## src/rtl/icache_dm.sv

```systemverilog
// Direct-mapped read-only instruction cache between the PC and the IF/ID register.
// Latency: hits return inst combinationally in the same cycle; a miss stalls for
//          1 + 1 + WORDS ack beats + 1 cycles minimum (7 with WORDS=4, zero-wait memory).
// Backpressure: stall holds PC and IF/ID; refill waits on mem_ack once per word, with req/addr held.
module icache_dm #(
    parameter int          LINES    = 16,
    parameter int          WORDS    = 4,
    parameter logic [31:0] NOP_INST = 32'h0000_0013
) (
    input  logic        clk,
    input  logic        reset,
    input  logic [31:0] pc_addr,
    input  logic        flush,
    output logic [31:0] inst,
    output logic        stall,
    output logic        mem_req,
    output logic [31:0] mem_addr,
    input  logic        mem_ack,
    input  logic [31:0] mem_rdata
);

    // Address split: | tag | index | word offset | byte (ignored) |
    localparam int OFF  = $clog2(WORDS);
    localparam int IDX  = $clog2(LINES);
    localparam int TAGW = 30 - OFF - IDX;

    localparam logic [1:0] ST_IDLE   = 2'd0;
    localparam logic [1:0] ST_REFILL = 2'd1;
    localparam logic [1:0] ST_DONE   = 2'd2;

    localparam logic [OFF-1:0] LAST_BEAT = OFF'(WORDS - 1);

    logic [OFF-1:0]  pc_off;
    logic [IDX-1:0]  pc_idx;
    logic [TAGW-1:0] pc_tag;
    logic            unused_byte_bits;

    logic [1:0]      state;
    logic [TAGW-1:0] refill_tag;
    logic [IDX-1:0]  refill_index;
    logic [OFF-1:0]  beat;
    logic            drop;

    // Storage: tags and data carry no reset; only the valid bits do.
    logic [TAGW-1:0] tag_mem  [LINES];
    logic [31:0]     data_mem [LINES*WORDS];
    logic [LINES-1:0] valid;

    logic hit;
    logic ack_fire;
    logic last_beat;

    assign pc_off           = pc_addr[OFF+1:2];
    assign pc_idx           = pc_addr[OFF+IDX+1:OFF+2];
    assign pc_tag           = pc_addr[31:OFF+IDX+2];
    assign unused_byte_bits = ^pc_addr[1:0];

    assign ack_fire  = (state == ST_REFILL) && mem_ack;
    assign last_beat = (beat == LAST_BEAT);

    // Lookup: only IDLE can hit; a flush in the same cycle forces a miss.
    // Reset is folded in so the outputs are NOP/stall while reset is held.
    always_comb begin
        hit = 1'b0;
        if (reset && (state == ST_IDLE) && !flush && valid[pc_idx] &&
            (tag_mem[pc_idx] == pc_tag)) begin
            hit = 1'b1;
        end
    end

    // Output mux: hit data, otherwise a NOP bubble with stall asserted.
    always_comb begin
        inst  = NOP_INST;
        stall = 1'b1;
        if (hit) begin
            inst  = data_mem[{pc_idx, pc_off}];
            stall = 1'b0;
        end
    end

    // Backing-memory request is a direct view of the refill registers, so it is
    // stable for the whole beat and drops asynchronously with reset.
    assign mem_req  = (state == ST_REFILL);
    assign mem_addr = {refill_tag, refill_index, beat, 2'b00};

    // Refill sequencer: IDLE -> REFILL (WORDS ack beats) -> DONE -> IDLE.
    always_ff @(posedge clk or negedge reset) begin
        if (!reset) begin
            state        <= ST_IDLE;
            refill_tag   <= '0;
            refill_index <= '0;
            beat         <= '0;
            drop         <= 1'b0;
        end else begin
            case (state)
                ST_IDLE: begin
                    // A flushed lookup does not start a refill; it retries next cycle.
                    if (!hit && !flush) begin
                        state        <= ST_REFILL;
                        refill_tag   <= pc_tag;
                        refill_index <= pc_idx;
                        beat         <= '0;
                        drop         <= 1'b0;
                    end
                end
                ST_REFILL: begin
                    // A flush mid-refill lets the handshake finish but poisons the line.
                    if (flush) begin
                        drop <= 1'b1;
                    end
                    if (mem_ack) begin
                        beat <= beat + 1'b1;
                        if (last_beat) begin
                            state <= ST_DONE;
                        end
                    end
                end
                ST_DONE: begin
                    state <= ST_IDLE;
                end
                default: begin
                    state <= ST_IDLE;
                end
            endcase
        end
    end

    // Valid bits: flush clears all; the final beat validates the line unless a
    // flush was seen at any point during this refill (including this cycle).
    always_ff @(posedge clk or negedge reset) begin
        if (!reset) begin
            valid <= '0;
        end else begin
            if (flush) begin
                valid <= '0;
            end
            if (ack_fire && last_beat) begin
                valid[refill_index] <= !(drop || flush);
            end
        end
    end

    // Data and tag arrays: one word per ack, tag written with the last word.
    always_ff @(posedge clk) begin
        if (ack_fire) begin
            data_mem[{refill_index, beat}] <= mem_rdata;
            if (last_beat) begin
                tag_mem[refill_index] <= refill_tag;
            end
        end
    end

endmodule

```

## config.mk

```make
export PLATFORM = ihp-sg13g2
export DESIGN_NAME = icache_dm
export DESIGN_NICKNAME = d
export VERILOG_FILES = /design/src/rtl/icache_dm.sv
export SDC_FILE = /design/constraint.sdc
export NUM_CORES = 2
export LEC_CHECK = 0
export ABC_AREA = 1
export BUFFER_PORTS_ARGS = -buffer_cell sg13g2_buf_4
export CELL_PAD_IN_SITES_DETAIL_PLACEMENT = 0
export CELL_PAD_IN_SITES_GLOBAL_PLACEMENT = 2
export CORE_MARGIN = 24
export CORE_UTILIZATION = 30
export DETAILED_ROUTE_END_ITERATION = 8
export GPL_ROUTABILITY_DRIVEN = 0
export GPL_TIMING_DRIVEN = 0
export PLACE_DENSITY_LB_ADDON = 0.1
export RECOVER_POWER = 50
export SYNTH_ARGS = -nofsm -noshare
export SYNTH_HDL_FRONTEND = slang
export SYNTH_SLANG_ARGS = --single-unit
export TNS_END_PERCENT = 20
```

## constraint.sdc

```tcl
create_clock -name clk -period 2.5 [get_ports clk]
set_input_delay 0.375 -clock clk [delete_from_list [all_inputs] [get_ports clk]]
set_output_delay 0.375 -clock clk [all_outputs]
set_load 0.02 [all_outputs]
```

## ihp-sg13g2_excerpts/config.mk

```make
# From ihp-sg13g2/config.mk (excerpt)
# A value set with ?= is a default, which the design's own settings replace.
export DONT_USE_CELLS += \
sg13g2_lgcp_1 \
sg13g2_sighold \
sg13g2_slgcp_1 \
sg13g2_dfrbp_2
export MIN_ROUTING_LAYER    ?= Metal2
export MAX_ROUTING_LAYER    ?= Metal5
```

## ihp-sg13g2_excerpts/tech.lef

```lef
# From ihp-sg13g2/lef/sg13g2_tech.lef (excerpt)
LAYER Metal1
  TYPE ROUTING ;
  DIRECTION HORIZONTAL ;
  PITCH 0.42 ;
  WIDTH 0.16 ;
END Metal1
LAYER Metal2
  TYPE ROUTING ;
  DIRECTION VERTICAL ;
  PITCH 0.48 ;
  WIDTH 0.20 ;
END Metal2
LAYER Metal3
  TYPE ROUTING ;
  DIRECTION HORIZONTAL ;
  PITCH 0.42 ;
  WIDTH 0.20 ;
END Metal3
LAYER Metal4
  TYPE ROUTING ;
  DIRECTION VERTICAL ;
  PITCH 0.48 ;
  WIDTH 0.20 ;
END Metal4
LAYER Metal5
  TYPE ROUTING ;
  DIRECTION HORIZONTAL ;
  PITCH 0.42 ;
  WIDTH 0.20 ;
END Metal5
# From ihp-sg13g2/lef/sg13g2_stdcell.lef (excerpt)
SITE CoreSite
  CLASS CORE ;
  SIZE 0.48 BY 3.78 ;
END CoreSite
```

## ihp-sg13g2_excerpts/setRC.tcl

```tcl
# From ihp-sg13g2/setRC.tcl (excerpt)
# kohm/um and pF/um, for estimates until the routed wires are extracted.
set_layer_rc -layer Metal2 -resistance 2.53519E-03 -capacitance 1.69121E-04
set_layer_rc -layer Metal3 -resistance 1.54329E-03 -capacitance 1.82832E-04
set_layer_rc -layer Metal4 -resistance 6.31424E-04 -capacitance 1.66454E-04
set_layer_rc -layer Metal5 -resistance 6.84051E-04 -capacitance 8.57431E-05
set_wire_rc -signal -resistance 2.07259E-03 -capacitance 1.73072E-04
set_wire_rc -clock -resistance 2.48603E-03 -capacitance 1.44812E-04
```

## ihp-sg13g2_excerpts/cells.lib

```liberty
/* Excerpt of the cell library that the flow read, with its values unchanged. It holds, for a
   selection of cell families, the type with the most instances after synthesis. It also covers part
   of the worst setup path after layout. Delay tables are given for some arcs of that path, cut to
   the rows and columns near its slews and loads. Of an arc's conditions, only those that set its
   delay on the path are kept. The other tables are samples, cut to their first index points. Other
   cells, attributes and tables are omitted. */
/* ihp-sg13g2/lib/sg13g2_stdcell_typ_1p20V_25C.lib */
library (sg13g2_stdcell_typ_1p20V_25C) {
  delay_model : table_lookup;
  capacitive_load_unit (1,pf);
  leakage_power_unit : "1pW";
  time_unit : "1ns";
  voltage_unit : "1V";
  input_threshold_pct_fall : 50;
  input_threshold_pct_rise : 50;
  nom_temperature : 25;
  nom_voltage : 1.2;
  output_threshold_pct_fall : 50;
  output_threshold_pct_rise : 50;
  slew_lower_threshold_pct_fall : 20;
  slew_lower_threshold_pct_rise : 20;
  slew_upper_threshold_pct_fall : 80;
  slew_upper_threshold_pct_rise : 80;
  operating_conditions (sg13g2_stdcell_typ_1p20V_25C) {
    process : 1;
    temperature : 25;
    voltage : 1.2;
  }
  power_lut_template (POWER_7x7ds1) {
    variable_1 : input_transition_time;
    variable_2 : total_output_net_capacitance;
  }
  lu_table_template (TIMING_DELAY_7x7ds1) {
    variable_1 : input_net_transition;
    variable_2 : total_output_net_capacitance;
  }
  power_lut_template (passive_POWER_7x1ds1) {
    variable_1 : input_transition_time;
  }
  cell (sg13g2_a21oi_1) {
    area : 9.072;
    cell_leakage_power : 114.477;
    pin (Y) {
      direction : "output";
      function : "!((A1*A2)+B1)";
    }
    pin (A1) {
      direction : "input";
      capacitance : 0.00301392;
    }
    pin (A2) {
      direction : "input";
      capacitance : 0.00304949;
    }
    pin (B1) {
      direction : "input";
      capacitance : 0.00287829;
    }
  }
  cell (sg13g2_a22oi_1) {
    area : 10.8486;
    pin (Y) {
      direction : "output";
      function : "!((A1*A2)+(B1*B2))";
      timing () {
        related_pin : "B2";
        timing_sense : negative_unate;
        timing_type : combinational;
        when : "(A1 * !A2)";
        cell_fall (TIMING_DELAY_7x7ds1) {
          index_1 ("0.174, 0.3294, 0.6408");
          index_2 ("0.0234, 0.039");
          values ( \
            "0.206527, 0.275347", \
            "0.263053, 0.343488", \
            "0.346919, 0.449692" \
          );
        }
      }
    }
    pin (A1) {
      direction : "input";
      capacitance : 0.00310361;
    }
    pin (A2) {
      direction : "input";
      capacitance : 0.00309569;
    }
    pin (B1) {
      direction : "input";
      capacitance : 0.00303787;
    }
    pin (B2) {
      direction : "input";
      capacitance : 0.00301539;
    }
  }
  cell (sg13g2_buf_8) {
    area : 23.5872;
    pin (X) {
      direction : "output";
      function : "A";
      timing () {
        related_pin : "A";
        timing_sense : positive_unate;
        timing_type : combinational;
        cell_rise (TIMING_DELAY_7x7ds1) {
          index_1 ("0.0966, 0.174, 0.3294");
          index_2 ("0.001, 0.1872, 0.312");
          values ( \
            "0.0936785, 0.167695, 0.211413", \
            "0.118276, 0.194256, 0.23788", \
            "0.153844, 0.234287, 0.277558" \
          );
        }
      }
    }
    pin (A) {
      direction : "input";
      capacitance : 0.00856578;
    }
  }
  cell (sg13g2_dfrbpq_1) {
    area : 48.9888;
    cell_leakage_power : 510.516;
    pin (Q) {
      direction : "output";
      function : "IQ";
    }
    pin (CLK) {
      direction : "input";
      capacitance : 0.00276968;
      internal_power () {
        rise_power (passive_POWER_7x1ds1) {
          index_1 ("0.0186, 0.0966, 0.174");
          values ( \
            "0.0110468, 0.0106605, 0.0106869" \
          );
        }
      }
    }
    pin (D) {
      direction : "input";
      capacitance : 0.00141962;
    }
    pin (RESET_B) {
      direction : "input";
      capacitance : 0.00508666;
    }
    ff (IQ,IQN) {
      clear : "RESET_B'";
      clocked_on : "CLK";
      next_state : "D";
    }
  }
  cell (sg13g2_inv_1) {
    area : 5.4432;
    cell_leakage_power : 63.0032;
    pin (Y) {
      direction : "output";
      function : "!(A)";
    }
    pin (A) {
      direction : "input";
      capacitance : 0.00286745;
    }
  }
  cell (sg13g2_nand2_1) {
    area : 7.2576;
    cell_leakage_power : 81.2456;
    pin (Y) {
      direction : "output";
      function : "!(A*B)";
    }
    pin (A) {
      direction : "input";
      capacitance : 0.00288593;
    }
    pin (B) {
      direction : "input";
      capacitance : 0.00297812;
    }
  }
  cell (sg13g2_nand3_1) {
    area : 9.072;
    pin (Y) {
      direction : "output";
      function : "!(A*B*C)";
      timing () {
        related_pin : "A";
        timing_sense : negative_unate;
        timing_type : combinational;
        cell_rise (TIMING_DELAY_7x7ds1) {
          index_1 ("0.0186, 0.0966");
          index_2 ("0.0234, 0.039, 0.0648");
          values ( \
            "0.0893872, 0.132626, 0.204086", \
            "0.132368, 0.176997, 0.248766" \
          );
        }
        cell_fall (TIMING_DELAY_7x7ds1) {
          index_1 ("0.174, 0.3294");
          index_2 ("0.001, 0.0234, 0.039");
          values ( \
            "0.0856332, 0.252329, 0.347774", \
            "0.108146, 0.311207, 0.416124" \
          );
        }
      }
      timing () {
        related_pin : "C";
        timing_sense : negative_unate;
        timing_type : combinational;
        cell_fall (TIMING_DELAY_7x7ds1) {
          index_1 ("0.0186, 0.0966, 0.174");
          index_2 ("0.001, 0.0234, 0.039");
          values ( \
            "0.0571511, 0.192513, 0.285443", \
            "0.0828929, 0.223763, 0.317191", \
            "0.099889, 0.250183, 0.344842" \
          );
        }
      }
    }
    pin (A) {
      direction : "input";
      capacitance : 0.00287977;
    }
    pin (B) {
      direction : "input";
      capacitance : 0.00300949;
    }
    pin (C) {
      direction : "input";
      capacitance : 0.00297917;
    }
  }
  cell (sg13g2_nor3_2) {
    area : 16.3296;
    pin (Y) {
      direction : "output";
      function : "!(A+B+C)";
      timing () {
        related_pin : "A";
        timing_sense : negative_unate;
        timing_type : combinational;
        cell_rise (TIMING_DELAY_7x7ds1) {
          index_1 ("0.0966, 0.174, 0.3294");
          index_2 ("0.001, 0.0468");
          values ( \
            "0.0948904, 0.301871", \
            "0.109775, 0.323608", \
            "0.128533, 0.362803" \
          );
        }
      }
    }
    pin (A) {
      direction : "input";
      capacitance : 0.00575969;
    }
    pin (B) {
      direction : "input";
      capacitance : 0.0057518;
    }
    pin (C) {
      direction : "input";
      capacitance : 0.00557185;
    }
  }
  cell (sg13g2_o21ai_1) {
    area : 9.072;
    cell_leakage_power : 126.64;
    pin (Y) {
      direction : "output";
      function : "!((A1+A2)*B1)";
      timing () {
        related_pin : "B1";
        timing_sense : negative_unate;
        timing_type : combinational;
        when : "(!A1 * A2)";
        cell_rise (TIMING_DELAY_7x7ds1) {
          index_1 ("0.0966, 0.174, 0.3294");
          index_2 ("0.0234, 0.039, 0.0648");
          values ( \
            "0.147256, 0.200681, 0.287231", \
            "0.18345, 0.241251, 0.329751", \
            "0.241576, 0.311932, 0.411152" \
          );
        }
      }
      internal_power () {
        related_pin : "B1";
        rise_power (POWER_7x7ds1) {
          index_1 ("0.0186, 0.0966, 0.174");
          index_2 ("0.001, 0.0234");
          values ( \
            "0.00172614, 0.00224959", \
            "0.00156982, 0.00200902", \
            "0.00172095, 0.00186158" \
          );
        }
      }
    }
    pin (A1) {
      direction : "input";
      capacitance : 0.00337155;
    }
    pin (A2) {
      direction : "input";
      capacitance : 0.0033406;
    }
    pin (B1) {
      direction : "input";
      capacitance : 0.00320963;
    }
  }
}
```

**Word level (Yosys, flattened, before mapping)**

Memory sizes are Yosys's and may differ from the RTL's.
Index checks and enable logic that the tools add are counted.

- Word-level logic and storage cells: 62
- Input port bits: 68
- ROM bits: 0
- Memories: 2
- Register bits: 49
- Latch bits: 0
- RAM bits: 2432
- Output and inout port bits: 66

Memories:

| memory | depth | bits a word | read ports | clocked after Yosys merged registers in | wr ports | line | RTL |
|---|---|---|---|---|---|---|---|
| data_mem | 64 | 32 | 1 | 0 | 1 | 46 | `logic [31:0] data_mem [LINES*WORDS];` |
| tag_mem | 16 | 24 | 1 | 0 | 1 | 45 | `logic [TAGW-1:0] tag_mem [LINES];` |

- Shift-type cells: 0
- Magnitude comparators: 3
- Divide/modulo/power cells: 0
- $mul: 0
- Equal/unequal tests: 7
- Mux-type cells: 25
- Reduce and logical (&&, ||, !) cells: 18
- $add $sub $neg: 1
- Bitwise operators: 0

Operator list:

| kind | number |
|---|---|
| two-way mux 16 bit | 2 |
| two-way mux 32 bit | 1 |
| == test 24 bit | 1 |
| bitwise mux 16 bit | 1 |
| two-way mux 1 bit | 11 |
| < comparator 4 x 5 -> 1 bit, second input constant | 2 |
| two-way mux 2 bit | 5 |
| AND reduction 3 bit | 3 |
| logical AND 1 bit | 8 |
| one-hot mux 2 bit (2 select lines) | 2 |
| inequality test 2 x 1 -> 1 bit, second input constant | 3 |
| binary-select mux 1 bit (select 4 bit) | 1 |
| demux 1 bit (select 4 bit) | 1 |
| >= comparator 4 x 1 -> 1 bit, second input constant | 1 |
| zero test 1 bit | 3 |
| adder 2 x 1 -> 2 bit, second input constant | 1 |
| == test 2 x 1 -> 1 bit, second input constant | 1 |
| == test 2 bit, second input constant | 1 |
| zero test 2 bit | 1 |
| inequality test 2 bit, second input constant | 1 |
| one-hot mux 1 bit (2 select lines) | 1 |
| AND reduction 2 bit | 1 |
| nonzero test 2 bit | 1 |
| logical OR 1 bit | 1 |

**Logic depth before layout (Yosys ltp)**

- Depth after elaboration: 10
- Gate-level depth with buffers: 22
- Depth with buffers taken out: 19

**Least setup slack after synthesis**

OpenSTA, ideal clock, no wires.

- Kind: input-to-output
- Start point: input port pc_addr[6]
- End point: output port inst[11]
- Stages on the path: 16
- Buffers on the path: 7
- Setup slack: 316 ps
- Required time: 2125 ps
- Data arrival time: 1809 ps
- Path through: buf_16 > buf_16 > buf_16 > buf_16 > buf_16 > o21ai_1 > nand3_1 > nand3_1 > nand2_1 > xnor2_1 > nor2_1 > nand4_1 > or2_1 > buf_4 > buf_4 > nor3_1

- Cells in the longest elaborated chain, start to end: 6
- Elaborated cells between the ends (all ways): 9
- Classes of those cells: 1 x eq/ne; 4 x mux; 2 x reduce/logical; 2 x memory

Ends and longest elaborated chain:

| item | line | RTL |
|---|---|---|
| start: declaration | 12 | `input logic [31:0] pc_addr,` |
| branches (longest 5 deep; another with memory (16 x 24 bit)) | -- |  |
| two-way mux 32 bit (*) | 75 | `if (hit) begin` |
| end: declaration | 14 | `output logic [31:0] inst,` |

Mark *: on every way between the ends. The select of a mux whose other input is x is not followed.

**Final worst setup path**

- Start point: input port pc_addr[3]
- End point: output port inst[18]

- Cells in the longest elaborated chain, start to end: 2

Ends and longest elaborated chain:

| item | line |
|---|---|
| memory (64 x 32 bit) | -- |
| two-way mux 32 bit | 75 |

Every way passes these cells.

**The excerpt's cells in the synthesized netlist**

Cells by type:

| cell type | number | total area (um^2) |
|---|---|---|
| nand2_1 | 3323 | 24117.0 |
| o21ai_1 | 3139 | 28477.0 |
| dfrbpq_1 | 2481 | 121541.2 |
| a21oi_1 | 978 | 8872.4 |
| nand3_1 | 850 | 7711.2 |
| inv_1 | 608 | 3309.5 |
| buf_8 | 66 | 1556.8 |
| a22oi_1 | 57 | 618.4 |
| types not in the excerpt (27) | 2248 | 24111.6 |
| total | 13750 | 220315.0 |

**Cell delays on the worst setup path of the routed design**

Loads are pin plus wire capacitance. Wire resistance can move a delay away from a plain table lookup.

- Kind: input-to-output
- Arrival at the input port: 0.3750 ns

Arcs:

| cell type | pins | edges | wire delay to the input (ns) | input slew (ns) | load (pF) | cell delay (ns) | arrival at the output (ns) |
|---|---|---|---|---|---|---|---|
| buf_2 | A->X | rise->rise | 0.0051 | 0.0102 | 0.0249 | 0.0883 | 0.4684 |
| buf_4 | A->X | rise->rise | 0.0004 | 0.0599 | 0.1174 | 0.1832 | 0.6521 |
| buf_8 | A->X | rise->rise | 0.0015 | 0.1285 | 0.1382 | 0.1514 | 0.8051 |
| buf_4 | A->X | rise->rise | 0.0009 | 0.0841 | 0.1517 | 0.2184 | 1.0244 |
| buf_8 | A->X | rise->rise | 0.0031 | 0.1625 | 0.2460 | 0.1957 | 1.2232 |
| buf_8 | A->X | rise->rise | 0.0283 | 0.1421 | 0.1795 | 0.1683 | 1.4198 |
| buf_4 | A->X | rise->rise | 0.0022 | 0.1052 | 0.1761 | 0.2367 | 1.6587 |
| buf_8 | A->X | rise->rise | 0.0009 | 0.1878 | 0.2177 | 0.1891 | 1.8487 |
| nand3_1 | C->Y | rise->fall | 0.0354 | 0.1377 | 0.0041 | 0.1121 | 1.9962 |
| nand3_1 | A->Y | fall->rise | 0.0000 | 0.0770 | 0.0628 | 0.2297 | 2.2260 |
| nand3_1 | A->Y | rise->fall | 0.0053 | 0.2684 | 0.0318 | 0.3421 | 2.5735 |
| o21ai_1 | B1->Y | fall->rise | 0.0016 | 0.3038 | 0.0535 | 0.3533 | 2.9284 |
| a22oi_1 | B2->Y | rise->fall | 0.0036 | 0.5427 | 0.0367 | 0.4015 | 3.3335 |
| nor3_2 | A->Y | fall->rise | 0.0015 | 0.3233 | 0.0054 | 0.1505 | 3.4854 |
| buf_4 | A->X | rise->rise | 0.0001 | 0.0931 | 0.0246 | 0.1300 | 3.6155 |

- Data arrival time: 3.6160 ns
- Required time: 2.1250 ns
- Setup slack: -1.4910 ns

==> out/results.md <==
| Step | Item | Value |
| --- | --- | --- |
| power and ir drop | Lkg Pwr | 29100 nW |
| detailed routing | DR DRC count | 0 |
| status | Outcome | finished with violations |
| job | Maximum capacitance violations | 0 |
| timing | Transition time of the tightest slew-check pin | 0.988 ns |
| status | Violations in the final reports | fanout limit, setup timing |
| finish | Layout overhead on the synthesized area | 32.8% |
| global routing | All-Layer GR Usage | 24.6% |
| floorplanning | Width of the die | 905 um |
| synthesis | Yosys synthesis warning count | 1 |
| hold path | Type of the tightest min-delay check | in -> reg |
| detailed routing | Initial DRC count | 30.8k |
| finish | Leading cell types in the layout, fill and taps excluded | sg13g2_nand2_1, sg13g2_o21ai_1, sg13g2_dfrbpq_1 |
| timing | Final Setup Violations | 2119 |
| clock network | Inserted Clock Buffers | 380 |
| global routing | Busiest metal layer after global routing | Metal2 |
| floorplanning | Core area | 732000 um^2 |
| detailed routing | DR WL/cell | 86.8 um |
| synthesis | Synthesized netlist cell count | 13.8k |
| clock network | Cell at the root of the clock tree | sg13g2_buf_16 |
| finish | Final net count | 18.5k |
| placement | Count of placed standard cells including taps | 17.6k |
| floorplanning | Area enclosed by the die boundary | 819000 um^2 |
| timing | Max Slew Vio Count | 0 |
| clock network | Worst skew pair latency | 0.56 ns |
| hold path | Worst-case hold path end point | data_mem[7][17]$_DFFE_PP_ |
| finish | Most frequent standard cell in the layout excluding fill and tap cells | sg13g2_nand2_1 |
| placement | Number of I/O port buffers | 122 |
| global routing | Final global-route overflow total | 0 |
| clock network | TritonCTS clock tree | done |
| critical path | Register-to-Register Setup Slack | -0.67 ns |
| global routing | GR Layer Usage Metal2 | 48.0% |
| synthesis | Cell area after synthesis | 220000 um^2 |
| finish | Combined area of the multi-input logic cells | 80400 um^2 |
| clock network | Number of levels in the clock H-tree | 6 |
| detailed routing | Wirelength, routed | 1640 mm |
| floorplanning | Number of placement rows | 226 |
| timing | RSZ-0062 raised after global routing | yes |
| global routing | Pin count of the biggest net entering global routing | 17 |
| synthesis | Number of flip-flops and latches in the synthesized netlist | 2481 |
| floorplanning | I/O Pins | 134 |
| critical path | Kind of critical path | in -> out |
| timing | Final period demand of the worst path | 3.99 ns |
| floorplanning | Tap cell count | 0 |
| timing | Maximum frequency from static timing analysis | 251 MHz |
| timing | Largest clock skew in the final design | 0.0350 ns |
| timing | Final Hold Violating Endpoints | 0 |
| power and ir drop | Worst VDD drop | 16800 uV |
| timing | Number of max-fanout violations in the final report | 66 |
| placement | Worst-case setup slack after placement | -5.39 ns |
| clock network | Clock-pin slew of the registers on the worst-case setup and hold paths | 0.03 ns |
| timing | Hold_ws | 0.184 ns |
| placement | Sum of net half-perimeters after detailed placement | 1310 mm |
| synthesis | Synth Area per Inst | 16.0 um^2 |
| floorplanning | Starting Density | 30.1% |
| critical path | Maximum fanout count along the critical path | 8 |
| critical path | Worst Setup Start Kind | input port |
| critical path | Critical path data arrival time | 3.62 ns |
| global routing | First-pass GRT wire length | 1910 mm |
| finish | Layout cell share with drive strength beyond 1 | 13.7% |
| global routing | Metal4 layer usage reported by global route | 12.0% |
| global routing | GR Layer Usage Metal3 | 37.6% |
| synthesis | Fraction of synthesized cell area taken by the top area cell type | 55.2% |
| floorplanning | Die extent in y | 905 um |
| timing | Post-route clock period utilization | 160% |
| hold path | Hold-critical path depth | 4 |
| synthesis | Most area-hungry cell type in the Yosys netlist | sg13g2_dfrbpq_1 |
| finish | Fill cell instance count of the final layout | 46.4k |
| synthesis | Ranking of synthesized cells by area | sg13g2_dfrbpq_1, sg13g2_o21ai_1, sg13g2_nand2_1 |
| power and ir drop | Pwr Density | 470 nW/um^2 |
| detailed routing | Antenna violation net count after detailed routing | 0 |
| critical path | Worst R2R End | data_mem[3][16]$_DFFE_PP_ |
| detailed routing | DRT Metal2 WL | 578 mm |
| clock network | Clock Path Buffers | 4 |
| finish | Area of all sequential standard cells | 122000 um^2 |
| detailed routing | Detailed-router iteration count before antenna repair | 6 |
| detailed routing | Vias per inst | 7.78 |
| timing | Relative slew slack | 60.6% |
| timing | Worst Slack Setup Final | -1.49 ns |
| critical path | Endpoint class of the critical path | output pin |
| detailed routing | Number of vias in the routed layout | 147k |
| clock network | Sink count of the clock tree | 2481 |
| detailed routing | DR WL Metal4 | 321 mm |
| critical path | FF-to-FF path depth | 14 |
| synthesis | Fraction of the yosys area taken by sequential cells | 55.2% |
| hold path | Worst Min Path Start | mem_rdata[17] |
| critical path | Required time of the worst setup path | 2.12 ns |
| power and ir drop | Total chip power | 0.137 W |
| finish | Final cell count without fillers | 18.9k |
| critical path | RR Startpoint | state[1]$_DFFE_PN0P_ |
| global routing | Vias in the first global route | 118k |
| global routing | Number of antenna violations at the first check in global routing | 287 |
| synthesis | Distinct cell type count of the synthesized netlist | 35 |
| finish | Fraction of the core area covered by cells at the end of the flow | 40.0% |
| detailed routing | Metal3 WL | 664 mm |
critical path: stages:
cell and delay, ns:
sg13g2_buf_2 0.09, sg13g2_buf_4 0.18, sg13g2_buf_8 0.15, sg13g2_buf_4 0.22, sg13g2_buf_8 0.20, sg13g2_buf_8 0.17, sg13g2_buf_4 0.24, sg13g2_buf_8 0.19
sg13g2_nand3_1 0.11, sg13g2_nand3_1 0.23, sg13g2_nand3_1 0.34, sg13g2_o21ai_1 0.35, sg13g2_a22oi_1 0.40, sg13g2_nor3_2 0.15, sg13g2_buf_4 0.13
state kept, by name, indices dropped and copies added (netlist names):
| signal | cells |
|---|---|
| data_mem | 2048 |
| drop | 1 |
| state | 2 |
| valid | 16 |
| beat | 2 |
| tag_mem | 384 |
| refill_index | 4 |
| refill_tag | 24 |
cell usage after synthesis, drive strengths merged:
library cell  number
a22oi             57
nor4               5
buf             1380
dfrbpq          2481
a221oi           111
nand2b           366
nand3            850
tiehi              1
nand3b            33
tielo              1
nand4              4
and3              10
mux2              21
nor2             130
xnor2              5
and2              24
or2                2
a21oi            980
nor2b             34
nand2           3333
a21o              78
nor3              95
inv              610
o21ai           3139
cell type report:
| cell class | instances | area share [%] |
|---|---|---|
| Inverter | 610 | 1.16 |
| Tie cell | 2434 | 6.04 |
| Timing Repair Buffer | 1915 | 9.86 |
| Multi-Input combinational cell | 9277 | 27.5 |
| Antenna cell | 388 | 0.722 |
| Clock buffer | 390 | 6.04 |
| Sequential cell | 2481 | 41.5 |
| Buffer | 1369 | 7.19 |
| Clock inverter | 1 | 0.00186 |
metal layers:
layer | vias up | share of wire (%)
Metal5 | - | 4.6
Metal4 | 3464 | 20
Metal3 | 16500 | 41
Metal2 | 71400 | 35
Metal1 | 55500 | -
where the power goes:
group	switching (W)	internal, W	total (W)
Combinational	0.0170	0.00802	0.0250
Sequential	0.00505	0.0705	0.0755
Clock	0.0142	0.0227	0.0369
Total	0.0362	0.101	0.137
logic make-up (layout without fill, tap and decap cells):
kind of cell | after synthesis | after routing | share of synthesized area [%]
buffers and inverters | 1990 | 4285 | 8.81
multiplexers | 21 | 21 | 0.173
AND/OR/NAND/NOR | 4886 | 4886 | 17.4
AO/OA/AOI/OAI | 4365 | 4365 | 18.4
other | 2 | 2822 | 0.00659
XOR/XNOR | 5 | 5 | 0.0329
flip-flops | 2481 | 2481 | 55.2
metrics by stage:
stage           TNS, ns  instance area (um^2)
3_5_place_dp    -404.95                250000
2_1_floorplan         0                238000
6_report        -606.29                293000
5_1_grt        -1019.22                291000
4_1_cts          -47.04                288000
3_3_place_gp     -85.61                240000
timing repair:
action | in CTS | in global routing
endpoints found under the setup margin | 1104 | 912
cloned | 0 | 0
resized for setup | 2149 | 343
endpoints found under the hold margin | 60 | 7
setup buffers | 314 | 93
pin swaps | 328 | 197
hold buffers | 46 | 5
worst max path at each step:
stage                     from  endpoint  slack (ns)
detailed placement  pc_addr[5]   inst[2]       -5.39
floorplan           pc_addr[6]  inst[11]        0.32
finish              pc_addr[3]  inst[18]       -1.49
global placement    pc_addr[3]   inst[9]       -2.73
CTS                 pc_addr[4]   inst[1]       -1.39
global route        pc_addr[4]  inst[18]       -1.49
No activity file was read; power rests on OpenSTA's default activity.
